--- src/rtl/mem_bus_arbiter.sv ---
`default_nettype none
// +----------------------------------------------------------------------------+
// | Module      : mem_bus_arbiter                                              |
// | Description : Round-robin arbiter that shares one single-beat downstream   |
// |               memory port between instruction fetch (port 0) and data      |
// |               (port 1). One outstanding transaction at a time.             |
// |               Optional per-port performance counters: ARB_PERF_CNT_EN.     |
// | Revision    : 1.0 - initial release                                        |
// +----------------------------------------------------------------------------+
module mem_bus_arbiter #(
  parameter int NUM_REQ = 2,
  parameter int ADDR_W  = 64,
  parameter int DATA_W  = 64,
  parameter int CNT_W   = 32
) (
  input  logic                        clk,
  input  logic                        reset,
  input  logic [NUM_REQ-1:0]          req_valid,
  input  logic [NUM_REQ*ADDR_W-1:0]   req_addr,
  input  logic [NUM_REQ-1:0]          req_write,
  input  logic [NUM_REQ*DATA_W-1:0]   req_wdata,
  input  logic [NUM_REQ*DATA_W/8-1:0] req_strobe,
  output logic [NUM_REQ-1:0]          resp_data_ok,
  output logic [DATA_W-1:0]           resp_data,
  output logic                        mem_valid,
  output logic [ADDR_W-1:0]           mem_addr,
  output logic                        mem_write,
  output logic [DATA_W-1:0]           mem_wdata,
  output logic [DATA_W/8-1:0]         mem_strobe,
  input  logic                        mem_data_ok,
  input  logic [DATA_W-1:0]           mem_rdata,
  output logic [NUM_REQ*CNT_W-1:0]    grant_cnt,
  output logic [NUM_REQ*CNT_W-1:0]    wait_cnt
);

  localparam int STRB_W = DATA_W / 8;
  localparam int IDX_W  = (NUM_REQ > 1) ? $clog2(NUM_REQ) : 1;
  // Pointer starts at the last port so port 0 wins the first tie.
  localparam logic [IDX_W-1:0] LAST_RST = IDX_W'(NUM_REQ - 1);

  typedef enum logic [1:0] {
    ST_IDLE = 2'd0,
    ST_BUSY = 2'd1,
    ST_RESP = 2'd2
  } state_t;

  state_t             state;
  logic [IDX_W-1:0]   last_grant;
  logic [IDX_W-1:0]   grant;
  logic               aborted;

  logic               win_found;
  logic [IDX_W-1:0]   win_idx;
  logic [IDX_W:0]     rr_sum;

  logic [ADDR_W-1:0]  addr_arr   [NUM_REQ];
  logic [DATA_W-1:0]  wdata_arr  [NUM_REQ];
  logic [STRB_W-1:0]  strobe_arr [NUM_REQ];

  // Split the flat request buses into per-port fields.
  for (genvar i = 0; i < NUM_REQ; i++) begin : g_unpack
    assign addr_arr[i]   = req_addr[i*ADDR_W +: ADDR_W];
    assign wdata_arr[i]  = req_wdata[i*DATA_W +: DATA_W];
    assign strobe_arr[i] = req_strobe[i*STRB_W +: STRB_W];
  end

  // Round-robin search starting at the port after the last grant.
  always_comb begin
    win_found = 1'b0;
    win_idx   = '0;
    rr_sum    = '0;
    for (int i = 0; i < NUM_REQ; i++) begin
      rr_sum = {1'b0, last_grant} + (IDX_W+1)'(i + 1);
      if (rr_sum >= (IDX_W+1)'(NUM_REQ)) begin
        rr_sum = rr_sum - (IDX_W+1)'(NUM_REQ);
      end
      if (!win_found && req_valid[rr_sum[IDX_W-1:0]]) begin
        win_found = 1'b1;
        win_idx   = rr_sum[IDX_W-1:0];
      end
    end
  end

  // Transaction FSM; every downstream and response output is registered.
  always_ff @(posedge clk or posedge reset) begin
    if (reset) begin
      state        <= ST_IDLE;
      last_grant   <= LAST_RST;
      grant        <= '0;
      aborted      <= 1'b0;
      mem_valid    <= 1'b0;
      mem_addr     <= '0;
      mem_write    <= 1'b0;
      mem_wdata    <= '0;
      mem_strobe   <= '0;
      resp_data_ok <= '0;
      resp_data    <= '0;
    end else begin
      case (state)
        ST_IDLE: begin
          resp_data_ok <= '0;
          if (win_found) begin
            grant      <= win_idx;
            mem_addr   <= addr_arr[win_idx];
            mem_write  <= req_write[win_idx];
            mem_wdata  <= wdata_arr[win_idx];
            mem_strobe <= strobe_arr[win_idx];
            mem_valid  <= 1'b1;
            aborted    <= 1'b0;
            state      <= ST_BUSY;
          end
        end
        ST_BUSY: begin
          // A requester that lets go of valid mid-transaction is not answered.
          if (!req_valid[grant]) begin
            aborted <= 1'b1;
          end
          if (mem_data_ok) begin
            mem_valid <= 1'b0;
            state     <= ST_RESP;
            if (req_valid[grant] && !aborted) begin
              resp_data_ok <= NUM_REQ'(1) << grant;
              resp_data    <= mem_rdata;
            end
          end
        end
        ST_RESP: begin
          resp_data_ok <= '0;
          last_grant   <= grant;
          state        <= ST_IDLE;
        end
        default: begin
          state <= ST_IDLE;
        end
      endcase
    end
  end

`ifdef ARB_PERF_CNT_EN
  logic             holder_valid;
  logic [IDX_W-1:0] holder_idx;

  // Grant holder: the arbitration winner while idle, the latched grant otherwise.
  always_comb begin
    holder_valid = 1'b1;
    holder_idx   = grant;
    if (state == ST_IDLE) begin
      holder_valid = win_found;
      holder_idx   = win_idx;
    end
  end

  for (genvar i = 0; i < NUM_REQ; i++) begin : g_perf
    logic [CNT_W-1:0] grant_q;
    logic [CNT_W-1:0] wait_q;

    // Free-running wrapping counters of completions and stalled cycles.
    always_ff @(posedge clk or posedge reset) begin
      if (reset) begin
        grant_q <= '0;
        wait_q  <= '0;
      end else begin
        if (resp_data_ok[i]) begin
          grant_q <= grant_q + 1'b1;
        end
        if (req_valid[i] && !(holder_valid && (holder_idx == IDX_W'(i)))) begin
          wait_q <= wait_q + 1'b1;
        end
      end
    end

    assign grant_cnt[i*CNT_W +: CNT_W] = grant_q;
    assign wait_cnt[i*CNT_W +: CNT_W]  = wait_q;
  end
`else
  assign grant_cnt = '0;
  assign wait_cnt  = '0;
`endif

endmodule
`default_nettype wire

--- config.mk ---
export PLATFORM = ihp-sg13g2
export DESIGN_NAME = mem_bus_arbiter
export DESIGN_NICKNAME = d
export VERILOG_FILES = /design/src/rtl/mem_bus_arbiter.sv
export SDC_FILE = /design/constraint.sdc
export NUM_CORES = 1
export LEC_CHECK = 0
export ABC_CLOCK_PERIOD_IN_PS = 5050
export BUFFER_PORTS_ARGS = -buffer_cell sg13g2_buf_2
export CAP_MARGIN = 20
export CELL_PAD_IN_SITES_DETAIL_PLACEMENT = 1
export CELL_PAD_IN_SITES_GLOBAL_PLACEMENT = 1
export CORE_ASPECT_RATIO = 0.9
export CORE_MARGIN = 35
export CORE_UTILIZATION = 36
export DETAILED_ROUTE_END_ITERATION = 12
export PLACE_DENSITY_LB_ADDON = 0.12
export SETUP_SLACK_MARGIN = 0.05
export SKIP_LAST_GASP = 1
export SLEW_MARGIN = 20
export SYNTH_ARGS = -nofsm -noshare
export SYNTH_HDL_FRONTEND = slang
export SYNTH_SLANG_ARGS = --single-unit
--- constraint.sdc ---
create_clock -name clk -period 5.05 [get_ports clk]
set_clock_uncertainty 0.2 [all_clocks]
set_input_delay 0.505 -clock clk [delete_from_list [all_inputs] [get_ports clk]]
set_output_delay 0.505 -clock clk [all_outputs]
set_load 0.05 [all_outputs]
## Word level (Yosys, flattened, before mapping)

Index checks and enable logic that the tools add are counted.

| word-level totals | value |
|---|---|
| register bits | 209 |
| logic and storage cells | 79 |

| operators by class | value |
|---|---|
| eq/ne operators | 6 |
| reduce and logical (&&, ||, !) cells | 14 |
| add/subtract/negate cells | 4 |
| bitwise gates (word level) | 1 |
| shift operators | 1 |
| multiplexer cells | 35 |
| order comparisons | 7 |

Operators by type and width:

| kind | count |
|---|---|
| 64-bit 2-to-1 mux | 6 |
| 8-bit 2-to-1 mux | 3 |
| 1-bit 2-to-1 mux | 18 |
| 3-bit AND reduction | 4 |
| 1-bit by 2-bit < comparator with 1-bit output, second input constant | 4 |
| 2-bit 2-to-1 mux | 4 |
| 2-bit != test, second input constant | 4 |
| 2-bit case mux with 2 select lines | 2 |
| 2-bit greater-or-equal comparator, second input constant | 3 |
| 1-bit case mux with 2 select lines | 2 |
| 2-bit AND reduction | 2 |
| 2-bit nonzero test | 2 |
| 1-bit by 1-bit adder with 2-bit output, second input constant | 1 |
| 1-bit by 2-bit adder with 2-bit output, second input constant | 1 |
| 2-bit by 1-bit equality test with 1-bit output, second input constant | 1 |
| 2-bit equality test, second input constant | 1 |
| 1-bit logical AND | 2 |
| 1-bit logical NOT | 2 |
| 2-bit logical NOT | 1 |
| 1-bit inverter with 2-bit output | 1 |
| 2-bit OR reduction | 1 |
| 1-bit by 1-bit left shift with 2-bit output, first input constant | 1 |
| 1-bit subtractor, second input constant | 2 |

## Depth between registers and ports, before layout

Gate-level depths: netlist of run 1.

| depth | value |
|---|---|
| depth in word-level cells | 13 |
| mapped depth | 8 |

## Worst setup path before layout of run 1

Ideal clock, no wire load.

| timing | value |
|---|---|
| kind | input -> register |
| from | input port req_valid[1] |
| to | register resp_data[0] |
| slack | 3.578 ns |
| data required time | 4.727 ns |
| arrival time | 1.148 ns |
| stages on the path | 6 |
| path buffers | 3 |
| library setup time | 0.123 ns |
| cell sequence | buf_2 > mux2_1 > nand3_1 > buf_4 > buf_8 > mux2_1 |

| on the way | value |
|---|---|
| cells in the longest elaborated chain, start to end | 4 |

RTL lines:

| element | RTL line | RTL |
|---|---|---|
| start: declaration | 18 | `input logic [NUM_REQ-1:0] req_valid,` |
| 1-bit 2-to-1 mux (not written as such) (2 in a row) | 121 | `if (req_valid[grant] && !aborted) begin` |
| 1-bit logical AND | 121 |  |
| 3-bit AND reduction (no line) | - |  |
| end signal: assignment | 123 | `resp_data <= mem_rdata;` |
| end: declaration | 24 | `output logic [DATA_W-1:0] resp_data,` |

No other way between the ends. The select of a mux whose other input is x is not followed.
A chain may end at the register's enable or synchronous reset.

## Final worst setup path of run 1

| timing | value |
|---|---|
| from | input port req_valid[1] |
| to | register resp_data[44] |

Same word-level chain as after synthesis.

==> results of run 1 <==
==> cell families after synthesis <==
family          share of synthesized area, %
other cells                           0.0349
compound gates                          23.0
simple gates                            6.66
mux                                     6.02
buf+inv                                 15.0
flops                                   49.2
==> placed cells by master, fill, tap and decap left out, types with 2 or more instances in the layout <==
master and count:
inv_1 142, buf_16 29, a22oi_1 138, nand2b_1 2, a221oi_1 137, tielo 128, buf_8 5, o21ai_1 141
nor2b_1 3, dfrbpq_1 209, buf_2 546, buf_1 218, a21o_1 2, and2_1 141, mux2_1 69
==> path summary, 6_finish.rpt <==
| check | end | cells after the start |
|---|---|---|
| worst max-delay path | resp_data[44] | 8 |
| worst min-delay path | mem_wdata[42] | 2 |
| worst max register to register | mem_strobe[1] | 8 |
| worst min register to register | mem_wdata[42] | 2 |
| max in group asynchronous | mem_wdata[15] | 7 |
| min in group asynchronous | resp_data[23] | 2 |
==> cells in the mapped netlist, types with 2 or more instances <==
master / instances / area share [%]
a21o_1: 2 / 0.12
a221oi_1: 137 / 9.6
a22oi_1: 138 / 7.2
and2_1: 141 / 6.2
buf_1: 194 / 6.8
buf_2: 40 / 1.7
buf_4: 8 / 0.56
buf_8: 19 / 2.2
dfrbpq_1: 209 / 49
inv_1: 141 / 3.7
mux2_1: 69 / 6.0
nand2b_1: 2 / 0.087
nor2b_1: 3 / 0.13
o21ai_1: 141 / 6.2
==> layout make-up <==
type	instances	share of cell area, %
clock buffers	34	5.24
clock inverters	1	0.0199
inverters	143	2.87
multi-input cells	639	27.2
flip-flops and latches	209	37.4
tie cells	128	3.40
repair buffers	764	23.9
==> metrics by stage <==
step           utilization, %  area, sq um  hold WS (ns)  setup slack [ns]
2_1_floorplan               -        21700         0.107             0.596
3_3_place_gp             45.9        25900        0.0840              2.55
3_5_place_dp             45.9        25900        0.0877              2.50
4_1_cts                  48.5        27400        0.0971              2.84
5_1_grt                  48.5        27400         0.104              2.74
6_report                 48.5        27400        0.0950              2.86
==> flip-flops by register name, summed over array words and instances, names as in the netlist, 2 cells and up <==
| signal | cells |
|---|---|
| mem_wdata | 64 |
| mem_strobe | 8 |
| resp_data | 64 |
| state | 2 |
| resp_data_ok | 2 |
| mem_addr | 64 |
==> power groups by stage <==
stage                     registers [mW]  logic, mW  clock network (mW)
after global routing                3.68       3.86                1.49
after global placement              3.62       3.60                   0
after floorplan                     4.89       1.23                   0
final                               3.62       3.64                1.42
after detailed placement            3.64       3.64                   0
after CTS                           3.62       3.65                1.43
==> routing by layer <==
metal | track usage [%] | vias up | wire, microns
Metal1 | - | 5710 | -
Metal2 | 24.4 | 5570 | 41400
Metal3 | 18.7 | 162 | 40500
Metal4 | 0.109 | 0 | 1490
Metal5 | 0 | - | 0
==> critical path, delay by kind of cell <==
family,cells,cell delay [ns]
simple gates,1,0.38
mux,2,0.32
buf+inv,5,0.95
==> flow_summary.yaml, run 1 <==
outcome:
  outcome: "finished clean"
clocking:
  cts_buffer_depth: 3
  clk_latency_ns: 0.31
  cts_root_buf: "buf_8"
  tritoncts: "done"
  cts-resized-gates: 0
  cts.repair_timing.setup_buffer_count: 0
  cts_sinks: 209
  clk_pin_slew_ns: 0.03
  cts_buffers: 32
  cts-hold-fix-buffers: 0
  htreeDepth: 2
setup_path:
  cp_data_required_time_ns: 5.03
  path_class: "input pin to flop"
  crit_chain: "buf_2, buf_1, mux2_1, nand3_1, buf_1, buf_1, buf_1, mux2_1"
  worstReg2RegStart: "state[0]"
  cpMaxStageDelayCell: "nand3_1"
  start_kind: "input pin"
  end_kind: "flop"
  critPathMaxFanout: 8
  critPathLaunch: "req_valid[1]"
  reg2reg_slack_ns: 2.95
  cpPeakStageDelay_ns: 0.38
  crit_arrival_ns: 2.17
  crit_top_cell: "buf_1"
grt:
  overflow: 0
  grt_max_degree: 9
  grt_antenna_before_repair: 0
  grt_pass1_vias: 12534
  grt_pass1_wl_mm: 112
  grt_usage_pct: 10.7
sta:
  rsz0062_at_grt: "false"
  post-route-min-period_ns: 2.19
  setup_viol: 0
  tightest_slew_ns: 0.455
  final.setup.tns_ns: 0
  slew_violations: 0
  max_clock_freq_mhz: 457
  hold_viol_final: 0
  drv_fanout: 0
  layout_worst_path_cycle_share_pct: 43.3
  slew_headroom_pct: 81.9
yosys:
  ys_seq_elements: 209
  yosys_warnings: 1
  synth_cell_types: 23
  yosysSeqAreaShare_pct: 49.2
  ys.flop_type: "dfrbpq_1"
  avgSynthCellArea_sq_um: 16.6
  syn_area_sq_um: 20800
  syn_inst: 1253
routing:
  wl_per_cell_microns: 43.4
  viasPerCell: 5.97
  finalWirelength_mm: 83.3
  detail-route-antenna-nets: 0
  drc: 0
  firstDrtPassIters: 5
  via_count: 11442
  first_iter_violations: 656
pwr:
  leakagePower_nw: 1810
  p_sw_mw: 3.39
  power_density_nw_per_um2: 317
  pwr-share-clk_pct: 16.3
  combPwrFrac_pct: 42.0
  power_switching_share_pct: 39.1
  p_total_mw: 8.68
  irDropWorstVdd_v: 0.00395
  seqPwrFrac_pct: 41.7
  power.internal_mw: 5.28
final_layout:
  nNetsFinal: 2260
  drive_gt1_share_pct: 30.4
  fill_cells: 3953
  area_delta_synth_final_pct: 31.5
  n_antenna_cell: 0
  multi_input_area_sq_um: 7430
  stdcell_count: 1918
  seq_area_sq_um: 10200
flow_run:
  maxCapViolCount: 0
place:
  placement.io_buffers: 546
  gp_congestion: 0.640
  dpl.cell_count: 1883
  hpwl_mm: 72.4
floorplan:
  die_area_sq_um: 96400
  num_rows: 59
  die_y_microns: 298
  start_util_pct: 36.9
  tap_cells: 0
  ios: 675
  die_x_microns: 323
  coreArea_sq_um: 56400
min_path:
  min_path_type: "flop to flop"
  hold_start: "mem_wdata[42]"
Power figures use the tool's default switching activity.
==> run 2: changes to the inputs <==
- ABC_CLOCK_PERIOD_IN_PS: 5050 -> 2100
- clock period: 5.05 -> 2.1 ns (I/O delays scaled with it)
==> run 2 against run 1 <==
Clock power rose by 140%. Clock-buffer cell count stayed put. Global-route usage grew 0.97 points. Register-to-register slack worse by 2.8 ns. Setup slack got worse by 2.7 ns. Utilization up 7.0 points. Cell count is 13% higher. Critical path type unchanged. Largest power group unchanged.
==> flow_summary.yaml, run 2 (same netlist as run 1, synthesis figures left out) <==
outcome:
  outcome: "finished clean"
sta:
  slew_violations: 0
  max_clock_freq_mhz: 508
  hold_viol_final: 0
  rsz0062_at_grt: "true"
  final.setup.tns_ns: 0
  setup_viol: 0
  post-route-min-period_ns: 1.97
  tightest_slew_ns: 0.279
  layout_worst_path_cycle_share_pct: 93.7
  slew_headroom_pct: 88.9
  drv_fanout: 0
  hold_slack_ns: 0.0280
floorplan:
  start_util_pct: 36.9
  die_x_microns: 323
  die_y_microns: 298
  tap_cells: 0
  ios: 675
  die_area_sq_um: 96400
  num_rows: 59
  coreArea_sq_um: 56400
setup_path:
  crit_chain: "dlygate4sd3_1, buf_2, buf_2, buf_1, buf_1, and2_1, a221oi_1, a22oi_1, dlygate4sd3_1"
  cpLargestDelayFamily: "buffers and inverters"
  path_class: "input pin to flop"
  critPathMaxFanout: 8
  setup.worst_path.end: "mem_wdata[35]"
  worstReg2RegStart: "last_grant"
  end_kind: "flop"
  cp.depth: 9
  reg2reg_slack_ns: 0.20
  cpMaxStageDelayCell: "dlygate4sd3_1"
  crit_arrival_ns: 1.96
  cp_data_required_time_ns: 2.09
  worst-path-buf-inv: 6
  rr_endpoint: "mem_addr[51]"
  critPathLaunch: "req_valid[1]"
  start_kind: "input pin"
  worstRegToRegCells: 7
  cpPeakStageDelay_ns: 0.42
grt:
  grt_pass1_vias: 13743
  grt_antenna_before_repair: 0
  grt_max_degree: 9
  grt_usage_pct: 11.6
  grt_pass1_wl_mm: 123
  overflow: 0
routing:
  drc: 0
  firstDrtPassIters: 5
  viasPerCell: 5.89
  first_iter_violations: 818
  finalWirelength_mm: 90.8
  wl_per_cell_microns: 41.9
  detail-route-antenna-nets: 0
  via_count: 12776
final_layout:
  top_regs: "mem_addr x64, mem_wdata x64, resp_data x64"
  area_delta_synth_final_pct: 50.4
  nNetsFinal: 2510
  drive_gt1_share_pct: 28.1
  seq_area_sq_um: 10200
  fill_cells: 3799
  final_cell_mix: "567 x buf_2, 222 x dlygate4sd3_1, 221 x buf_1, 209 x dfrbpq_1"
  final_common_cell: "buf_2"
  multi_input_area_sq_um: 7430
  n_antenna_cell: 0
clocking:
  cts_buffer_depth: 3
  cts_root_buf: "buf_8"
  clk_pin_slew_ns: 0.03
  tritoncts: "done"
  cts_sinks: 209
  htreeDepth: 2
  clk_latency_ns: 0.31
  cts_buffers: 32
place:
  hpwl_mm: 72.5
  gp_congestion: 0.642
  placement.io_buffers: 546
min_path:
  min_path_type: "input pin to flop"
pwr:
  power_density_nw_per_um2: 691
  irDropWorstVdd_v: 0.00920
  leakagePower_nw: 1620
flow_run:
  maxCapViolCount: 0
## run 2: cell types whose count changed in the layout (fill, tap and decap cells not counted), moves of 2 or more
cell           previous run  this run
buf_2                   546       567
buf_4                     0         2
buf_8                     5         7
dlygate4sd3_1             0       222
buf_1                   218       221
## run 2: tightest hold or removal path: cells and delay by family
kind	cells	cell delay, ns
AOI/OAI and AO/OA	2	0.13
and+or+nand+nor	1	0.08
buffers and inverters	1	0.05
## run 2: timing repair
action	4_1_cts	5_1_grt
resized for setup	0	9
hold endpoints to repair	207	0
setup buffers	0	0
hold buffers	222	0
endpoints found under the setup margin	0	10
## run 2: worst min path at each step
stage,cells past startpoint,startpoint,endpoint,slack (ns)
floorplan,1,mem_data_ok,state[0],0.09
global placement,2,mem_wdata[52],mem_wdata[52],0.08
detailed placement,2,mem_wdata[36],mem_wdata[36],0.09
CTS,4,req_addr[65],mem_addr[1],0.002
global route,4,req_addr[65],mem_addr[1],0.003
finish,4,req_addr[65],mem_addr[1],0.03
## run 2: layer usage
layer | wire, microns | global-route usage (%) | vias to the layer above
Metal1 | - | - | 6221
Metal5 | 0 | 0 | -
Metal4 | 2320 | 0.488 | 0
Metal2 | 46400 | 27.6 | 6289
Metal3 | 42200 | 19.2 | 266
## run 2: final cells by class
class	count	share of cell area, %
clock inverter	1	0.0174
timing repair buffer	1014	33.4
clock buffer	34	4.58
multi-input combinational	639	23.8
tie	128	2.97
sequential	209	32.7
inverter	143	2.53
## run 2: stage by stage
step / cell area [sq um] / total power [mW] / instances / utilization [%] / setup WS, ns
6_report: 31300 / 21.6 / 2168 / 55.4 / 0.133
5_1_grt: 31300 / 22.4 / 2168 / 55.4 / 0.0445
4_1_cts: 31300 / 21.5 / 2168 / 55.4 / 0.0893
3_5_place_dp: 26200 / 17.6 / 1911 / 46.4 / 0.404
3_3_place_gp: 26200 / 17.5 / 1911 / 46.4 / 0.433
2_1_floorplan: 21700 / 14.6 / 1380 / - / 0.564
## run 2: report_power, final
part / internal, mW / switching [mW]
combinational: 2.98 / 6.48
clock: 2.17 / 1.22
sequential: 8.04 / 0.723
total: 13.2 / 8.42
